[config.mk]
export PLATFORM = ihp-sg13g2
export DESIGN_NAME = multi_slot_predictor
export DESIGN_NICKNAME = d
export VERILOG_FILES = /design/src/rtl/bp_pkg.sv /design/src/rtl/local_hist_table.sv /design/src/rtl/multi_slot_predictor.sv
export SDC_FILE = /design/constraint.sdc
export NUM_CORES = 2
export LEC_CHECK = 0
export BUFFER_PORTS_ARGS = -buffer_cell sg13g2_buf_2
export CAP_MARGIN = 40
export CORE_MARGIN = 20
export CORE_UTILIZATION = 25
export DETAILED_ROUTE_END_ITERATION = 16
export GPL_TIMING_DRIVEN = 0
export PLACE_DENSITY_LB_ADDON = 0.2
export SLEW_MARGIN = 25
export SYNTH_ARGS = -nofsm -noshare
export SYNTH_HDL_FRONTEND = slang
export SYNTH_SLANG_ARGS = --single-unit
[constraint.sdc]
create_clock -name clk -period 2.65 [get_ports clk]
set_clock_uncertainty 0.1 [all_clocks]
set_input_delay 0.265 -clock clk [delete_from_list [all_inputs] [get_ports clk]]
set_output_delay 0.265 -clock clk [all_outputs]
set_load 0.01 [all_outputs]
[src/rtl/bp_pkg.sv]
// Shared helpers for the multi-slot direction predictor: counter reset value,
// saturating counter update and PC field extraction.
package bp_pkg;

    localparam int CNT_WIDTH_DEF = 2;
    localparam int CNT_INIT      = (1 << (CNT_WIDTH_DEF - 1)) - 1;

    // Weakly not-taken value for a counter of the given width.
    function automatic int cnt_init(input int cnt_w);
        return (1 << (cnt_w - 1)) - 1;
    endfunction

    function automatic int sat_upd(input int cnt, input logic up, input int cnt_w);
        int max_v;
        max_v = (1 << cnt_w) - 1;
        if (up)
            return (cnt == max_v) ? cnt : cnt + 1;
        else
            return (cnt == 0) ? cnt : cnt - 1;
    endfunction

    function automatic int pc_idx(input logic [63:0] pc, input int idx_depth, input int sb);
        return int'((pc >> (sb + 2)) & ((64'd1 << idx_depth) - 64'd1));
    endfunction

    function automatic int pc_slot(input logic [63:0] pc, input int sb);
        return int'((pc >> 2) & ((64'd1 << sb) - 64'd1));
    endfunction

endpackage

[src/rtl/local_hist_table.sv]
// Per-slot local history table: speculative and committed histories, trained
// bits and one saturating counter per (entry, history value).
module local_hist_table
    import bp_pkg::*;
#(
    parameter int IDX_DEPTH  = 5,
    parameter int HIST_WIDTH = 2,
    parameter int CNT_WIDTH  = 2
) (
    input  logic                 clk,
    input  logic                 rstn,
    input  logic [IDX_DEPTH-1:0] rd_idx,
    output logic                 rd_trained,
    output logic                 rd_pred,
    input  logic                 spec_we,
    input  logic                 spec_bit,
    input  logic                 tr_we,
    input  logic [IDX_DEPTH-1:0] tr_idx,
    input  logic                 tr_taken,
    input  logic                 repair
);
    localparam int ENTRIES = 1 << IDX_DEPTH;
    localparam int HSTATES = 1 << HIST_WIDTH;
    localparam logic [CNT_WIDTH-1:0] CNT_RST = CNT_WIDTH'(cnt_init(CNT_WIDTH));

    logic [HIST_WIDTH-1:0] spec_hist_q [ENTRIES];
    logic [HIST_WIDTH-1:0] spec_hist_d [ENTRIES];
    logic [HIST_WIDTH-1:0] com_hist_q  [ENTRIES];
    logic [HIST_WIDTH-1:0] com_hist_d  [ENTRIES];
    logic [CNT_WIDTH-1:0]  ctr_q [ENTRIES][HSTATES];
    logic [CNT_WIDTH-1:0]  ctr_d [ENTRIES][HSTATES];
    logic [ENTRIES-1:0]    trained_q, trained_d;
    logic [HIST_WIDTH-1:0] rd_hist, tr_hist;

    assign rd_hist    = spec_hist_q[rd_idx];
    assign tr_hist    = com_hist_q[tr_idx];
    assign rd_trained = trained_q[rd_idx];
    assign rd_pred    = ctr_q[rd_idx][rd_hist][CNT_WIDTH-1];

    always_comb begin
        spec_hist_d = spec_hist_q;
        com_hist_d  = com_hist_q;
        ctr_d       = ctr_q;
        trained_d   = trained_q;
        if (tr_we) begin
            ctr_d[tr_idx][tr_hist] =
                CNT_WIDTH'(sat_upd(int'(ctr_q[tr_idx][tr_hist]), tr_taken, CNT_WIDTH));
            com_hist_d[tr_idx] = HIST_WIDTH'({tr_hist, tr_taken});
            trained_d[tr_idx]  = 1'b1;
        end
        // Repair restores from the committed copy including this cycle's training,
        // and overrides the fetch-side speculative shift.
        if (repair)
            spec_hist_d = com_hist_d;
        else if (spec_we)
            spec_hist_d[rd_idx] = HIST_WIDTH'({rd_hist, spec_bit});
    end

    always_ff @(posedge clk or negedge rstn) begin
        if (!rstn) begin
            trained_q <= '0;
            for (int i = 0; i < ENTRIES; i++) begin
                spec_hist_q[i] <= '0;
                com_hist_q[i]  <= '0;
                for (int h = 0; h < HSTATES; h++)
                    ctr_q[i][h] <= CNT_RST;
            end
        end else begin
            spec_hist_q <= spec_hist_d;
            com_hist_q  <= com_hist_d;
            ctr_q       <= ctr_d;
            trained_q   <= trained_d;
        end
    end

endmodule

[src/rtl/multi_slot_predictor.sv]
// Fetch-stage direction predictor for an aligned SLOTS-wide fetch group:
// per-slot local-history tables, first-taken priority select and next-PC mux.
module multi_slot_predictor
    import bp_pkg::*;
#(
    parameter int ADDR_WIDTH = 32,
    parameter int SLOTS      = 2,
    parameter int IDX_DEPTH  = 5,
    parameter int HIST_WIDTH = 2,
    parameter int CNT_WIDTH  = 2,
    localparam int SB        = $clog2(SLOTS)
) (
    input  logic                        clk,
    input  logic                        rstn,
    input  logic                        en,
    input  logic [ADDR_WIDTH-1:0]       pc_now,
    input  logic [SLOTS-1:0]            exist,
    input  logic [SLOTS*ADDR_WIDTH-1:0] target,
    input  logic                        ex_vld,
    input  logic [ADDR_WIDTH-1:0]       ex_pc,
    input  logic                        ex_taken,
    input  logic                        ex_wrong,
    output logic [ADDR_WIDTH-1:0]       pc_new,
    output logic                        branch,
    output logic [SB-1:0]               slot,
    output logic                        known
);
    localparam int GW = ADDR_WIDTH - SB - 2;

    logic [IDX_DEPTH-1:0]  idx_now, idx_ex;
    logic [SB-1:0]         slot_now, slot_ex;
    logic [SLOTS-1:0]      active, trained, pred, dir, spec_we;
    logic [ADDR_WIDTH-1:0] tgt [SLOTS];
    logic                  repair, taken_seen;

    assign idx_now  = IDX_DEPTH'(pc_idx(64'(pc_now), IDX_DEPTH, SB));
    assign idx_ex   = IDX_DEPTH'(pc_idx(64'(ex_pc), IDX_DEPTH, SB));
    assign slot_now = SB'(pc_slot(64'(pc_now), SB));
    assign slot_ex  = SB'(pc_slot(64'(ex_pc), SB));
    assign repair   = ex_vld & ex_wrong;
    assign known    = |active;

    for (genvar s = 0; s < SLOTS; s++) begin : g_slot
        assign tgt[s]    = target[s*ADDR_WIDTH +: ADDR_WIDTH];
        assign active[s] = exist[s] && (s >= int'(slot_now));
        // Untrained slots fall back to backward-taken / forward-not-taken.
        assign dir[s]    = active[s] &&
                           (trained[s] ? pred[s]
                                       : (tgt[s][ADDR_WIDTH-1:2] < pc_now[ADDR_WIDTH-1:2]));

        local_hist_table #(
            .IDX_DEPTH  (IDX_DEPTH),
            .HIST_WIDTH (HIST_WIDTH),
            .CNT_WIDTH  (CNT_WIDTH)
        ) u_tbl (
            .clk        (clk),
            .rstn       (rstn),
            .rd_idx     (idx_now),
            .rd_trained (trained[s]),
            .rd_pred    (pred[s]),
            .spec_we    (spec_we[s]),
            .spec_bit   (dir[s]),
            .tr_we      (ex_vld && (slot_ex == SB'(s))),
            .tr_idx     (idx_ex),
            .tr_taken   (ex_taken),
            .repair     (repair)
        );
    end

    always_comb begin
        branch = 1'b0;
        slot   = '0;
        pc_new = {pc_now[ADDR_WIDTH-1:SB+2] + GW'(1), (SB+2)'(0)};
        for (int s = SLOTS - 1; s >= 0; s--) begin
            if (dir[s]) begin
                branch = 1'b1;
                slot   = SB'(s);
                pc_new = {tgt[s][ADDR_WIDTH-1:2], 2'b00};
            end
        end
    end

    // Speculative history shifts only for slots up to and including the first taken one.
    always_comb begin
        spec_we    = '0;
        taken_seen = 1'b0;
        for (int s = 0; s < SLOTS; s++) begin
            if (!taken_seen && active[s] && trained[s])
                spec_we[s] = en;
            if (dir[s])
                taken_seen = 1'b1;
        end
    end

endmodule

# Yosys cells after proc, flatten, opt, wreduce, memory -nomap -nowiden
# Cells that the tools add are included.
# classes
add_sub_neg	5
n_lt_le_gt_ge	16
n_eq_ne	2
n_mux	84
n_bitwise	10
n_reduce_logical	19
# op_table
op	n
256-bit bitwise mux	2
64-bit two-way mux	6
64-bit bitwise mux	4
8-bit binary-select mux with 5-bit select	4
8-bit demux with 5-bit select	2
8-bit two-way mux	10
32-bit two-way mux	2
32-bit bitwise OR	2
30-bit < comparator	2
2-bit two-way mux	28
2-bit binary-select mux with 5-bit select	4
29-bit by 1-bit adder with 29-bit output, second input constant	1
2-bit demux with 5-bit select	2
2-bit binary-select mux with 2-bit select	4
1-bit logical AND	13
3-bit greater-or-equal comparator, second input constant	4
6-bit greater-or-equal comparator, second input constant	2
5-bit by 6-bit < comparator with 1-bit output, second input constant	2
6-bit by 1-bit < comparator with 1-bit output, second input constant	2
2-bit inverter with 3-bit output	4
5-bit inverter with 6-bit output	2
1-bit two-way mux	11
1-bit binary-select mux with 5-bit select	2
2-bit demux with 2-bit select	2
other kinds (13)	19
# totals
reg_bits	832
input_bits	136
output_inout_bits	35
word_cells	522

# Depth between registers and ports, before layout
# logic_depth
depth_word	17
ltp_mapped	18
ltp_nobuf	10

# Hierarchy
# A second synthesis with hierarchy kept.
# hier_totals
hier_cells	5657
hier_area_um2	95677.1
# by_module_without_submodules
module	instances	cells_each	area_per_inst_um2	seq_area_each_um2
local_hist_table (g_slot[0].u_tbl)	1	2654	46642.9	20379.3
local_hist_table (g_slot[1].u_tbl)	1	2507	44241.2	20379.3
multi_slot_predictor	1	496	4793.0	0.0

# Worst setup path after synthesis
# OpenSTA, ideal clock, no wires.
# synth_timing
kind	input-to-output
start	input pc_now[3]
end	output pc_new[12]
arrival_time_ps	2134
required_time_ps	2285
setup_slack_ps	151
cell_stages	15
cell_sequence	buf_8 buf_4 buf_4 buf_4 buf_4 mux2_1 a22oi_1 nand4_1 nor2_1 mux4_1 a21o_1 buf_4 buf_2 mux2_1 o21ai_1
# synth_via
elab_chain_cells	12
# synth_rtl
item	line_no	text
from (decl)	multi_slot_predictor.sv:16	input logic [ADDR_WIDTH-1:0] pc_now,
5-bit inverter with 6-bit output (implied by the code)	local_hist_table.sv:35, local_hist_table.sv:38	
2-bit binary-select mux with 5-bit select	local_hist_table.sv:35	assign rd_hist = spec_hist_q[rd_idx];
2-bit two-way mux (implied by the code) (2 in series)	local_hist_table.sv:35	
2-bit inverter with 3-bit output (implied by the code)	local_hist_table.sv:38	assign rd_pred = ctr_q[rd_idx][rd_hist][CNT_WIDTH-1];
2-bit binary-select mux with 2-bit select	local_hist_table.sv:38	
2-bit two-way mux (implied by the code) (2 in series)	local_hist_table.sv:38	
1-bit two-way mux	multi_slot_predictor.sv:48	(trained[s] ? pred[s]
1-bit logical AND	multi_slot_predictor.sv:47	assign dir[s] = active[s] &&
32-bit two-way mux	multi_slot_predictor.sv:75	if (dir[s]) begin
32-bit two-way mux (*)	multi_slot_predictor.sv:75	
to (decl)	multi_slot_predictor.sv:23	output logic [ADDR_WIDTH-1:0] pc_new,
# Mark *: on every way between the ends. The rest lies on a longest branch, timed or not. The select of a mux whose other input is x is not followed.

# Worst setup path in the final report
# layout_timing
start	input pc_now[6]
end	output pc_new[18]
# Same word-level chain as after synthesis.

==> summary.txt <==
Final layout
  • # nets final: 5,211
  • Fin util: 30.0%
  • Multi-input logic area: 39,600 um2
  • Area growth, synth to finish: 18.9%
  • Share of cells above drive strength 1: 18.1%
  • Commonest non-fill, non-tap cell in the layout: mux2_1
  • FF/Latch Area: 40,800 um2
  • # fillers: 21.9k
  • Most frequent cells in the layout: 835 x mux2_1, 832 x dfrbpq_1, 488 x buf_1

Setup path
  • CP cell instances: buf_16 -> buf_16 -> buf_16 -> nor2b_2 -> buf_8 -> buf_16 -> buf_16 -> and2_2 -> buf_8 -> a22oi_1 -> nand4_1 -> nor2_2 -> mux4_1 -> a21o_1 -> buf_8 -> buf_16 -> buf_16 -> buf_16 -> mux2_1 -> mux2_1 -> buf_2
  • Reg2reg setup slack: 0 ns
  • Critical Path End Type: primary output
  • Reg2reg end: g_slot[0].u_tbl.ctr_q[135]
  • Worst reg2reg startpoint: g_slot[0].u_tbl.com_hist_q[25]
  • Crit start category: input pin
  • Max FO, Critical Path: 8
  • Most frequent CP cell: buf_16
  • Data arrival time of the worst path: 2.77 ns
  • Data required, critical path: 2.29 ns
  • Slowest cell delay on critical path: 0.41 ns
  • Crit path kind: input pin to primary output
  • Critical path's slowest cell: mux4_1
  • FF-to-FF path depth: 15

Power
  • Pwr/cell area: 356 nW/um2
  • Maximum VDD drop: 0.0166 V
  • Static leakage: 15,500 nW
  • Tot Pwr: 36.0 mW

Hold path
  • Min-Delay Startpoint: en
  • Hold Path Depth: 4
  • Hold Path Sink: g_slot[1].u_tbl.spec_hist_q[16]
  • Worst min-delay path class: input pin to flop

Synth
  • Syn Inst Count: 4,321
  • Seq/Total Area, Yosys: 47.9%
  • Synth unique cells: 36
  • Synth warn: 1
  • Post-Syn Area per Cell: 19.7 um2
  • Synthesized flop and latch total: 832
  • Synth Flop Type: dfrbpq_1
  • Post-Syn Area: 85,100 um2

STA
  • Fin worst setup slack: -0.482 ns
  • Final slew viol count: 0
  • Fin crit period: 3.13 ns
  • RSZ-0062 raised after global routing: yes
  • Setup_tns: -47.23 ns
  • Max-slew headroom: 69.9%
  • Highest Clock Rate: 0.319 GHz
  • Hold_ws: 0.132 ns
  • Max-fanout violation count: 2
  • Final Cycle Share: 118%
  • Worst Tran Pin Value: 0.755 ns
  • Setup violations, final: 419
  • Final Hold Viols: 0

Global routing
  • Initial antenna violation count: 9
  • GRT overflow: 0
  • Gr usage total: 10.6%
  • First-pass GRT wire length: 427,000 um
  • Number of global-route vias before repair: 39.8k
  • Largest net degree at the start of global routing: 17

Die
  • Die area: 389,000 um2
  • Core area: 337,000 um2
  • TAP cells: 0
  • Row count: 153
  • Starting Density: 25.2%
  • Die height: 623 um
  • Num ports: 171
  • Die width: 623 um

Routing
  • WL final: 329,000 um
  • # DRC: 0
  • Metal4 WL post-DR: 18,900 um
  • DR iter-0 viols: 3,071
  • Via density per instance: 7.73
  • Drt first pass iters: 5
  • Via count: 39.3k
  • WL per Instance: 64.8 um
  • WL Metal3: 159,000 um
  • ANT nets after route: 0
  • Routed Metal2 length: 149,000 um

Outcome
  • Failing checks: fanout limit, setup timing
  • Outcome: finished, violations left

Clock tree
  • CTS clk-pin slew, worst paths: 0.03 ns
  • TritonCTS Buffers: 121
  • Clock insertion delay at the later pin of the skew report: 0.39 ns
  • Clk sinks: 832
  • CTS tree: done
  • Longest Clk Path Bufs: 3
  • Root buf cell: buf_16
  • H-tree lvl count: 4

Placed design
  • # port buffers: 92
  • Final GP Congestion: 0.521
  • Dpl hpwl: 267,000 um

Job
  • Max Cap Viol: 0
==> where the power goes <==
group | switching [mW] | internal, mW
combinational | 3.03 | 2.52
clock | 4.10 | 7.06
sequential | 0.528 | 18.8
total | 7.66 | 28.4
==> state kept, by name, summed over array words and instances, names as in the netlist <==
register,cells
g_slot.u_tbl.trained_q,64
g_slot.u_tbl.com_hist_q,128
g_slot.u_tbl.spec_hist_q,128
g_slot.u_tbl.ctr_q,512
==> cells in the mapped netlist (all sizes together), types with 65 or more instances <==
| cell type | instances | share of area, % |
|---|---|---|
| o21ai | 217 | 2.3 |
| buf | 482 | 5.8 |
| mux4 | 172 | 7.7 |
| nand2b | 105 | 1.1 |
| nand2 | 439 | 3.7 |
| nand4 | 65 | 0.83 |
| a22oi | 189 | 2.4 |
| dfrbpq | 832 | 48 |
| mux2 | 840 | 18 |
| or2 | 74 | 0.79 |
| nor2 | 307 | 2.6 |
| a21oi | 114 | 1.2 |
| and2 | 91 | 0.97 |
| nand3 | 134 | 1.4 |
==> worst max-delay path by stage <==
stage | start | slack, ns | cells past startpoint | endpoint
2_1_floorplan | pc_now[3] | 0.15 | 15 | pc_new[12]
4_1_cts | pc_now[6] | -0.50 | 21 | pc_new[7]
6_report | pc_now[6] | -0.48 | 21 | pc_new[18]
5_1_grt | pc_now[6] | -0.59 | 21 | pc_new[21]
3_5_place_dp | ex_pc[3] | -3.19 | 22 | g_slot[1].u_tbl.spec_hist_q[21]
3_3_place_gp | rstn | -9.70 | 1 | g_slot[0].u_tbl.trained_q[11]
==> through the flow <==
step	instances	setup WS, ns	instance area, um2
finish	5085	-0.482	101000
global route	5085	-0.592	101000
CTS	5050	-0.498	100000
detailed placement	4844	-3.19	89300
global placement	4414	-9.70	85900
floorplan	4322	0.151	85100
==> timing repair <==
action                                  CTS  global route
hold buffers                              1             0
resized for setup                       632           146
setup buffers                           119            45
endpoints found under the setup margin  864           602
endpoints found under the hold margin     4             0
gates cloned                              0             0
pin swaps                                85            52
==> cell type report <==
| class | count | share of cell area, % |
|---|---|---|
| Multi-Input combinational cell | 2944 | 39.1 |
| Inverter | 62 | 0.342 |
| Antenna cell | 4 | 0.0215 |
| Timing Repair Buffer | 682 | 8.61 |
| Clock buffer | 129 | 5.78 |
| Tie cell | 2 | 0.0143 |
| Buffer | 430 | 5.80 |
| Sequential cell | 832 | 40.3 |
==> kinds of logic (layout without fill, tap and decap cells) <==
kind of cell              Yosys count  after routing  share of synthesized area, %
and+or+nand+nor                  1341           1341                          13.1
DFF                               832            832                          47.9
muxes                            1012           1012                          25.6
xor gates and xnor gates           47             47                         0.802
other                               1              6                       0.00853
AOI/OAI and AO/OA                 544            544                          6.33
buffers and inverters             544           1303                          6.19
==> metal layers <==
metal | part of all wire (%) | global-route usage [%] | up-vias
Metal1 | - | - | 17700
Metal2 | 45 | 22.8 | 19800
Metal3 | 48 | 18.7 | 1719
Metal4 | 5.7 | 1.04 | 133
Metal5 | 0.84 | 0.276 | -
==> critical path, delay by kind of cell <==
family	cells	cell delay (ns)
buffers and inverters	12	0.96
AO/OA/AOI/OAI	2	0.29
AND/OR/NAND/NOR	4	0.58
multiplexers	3	0.65
Note: power is estimated with default switching activity, not from simulation.
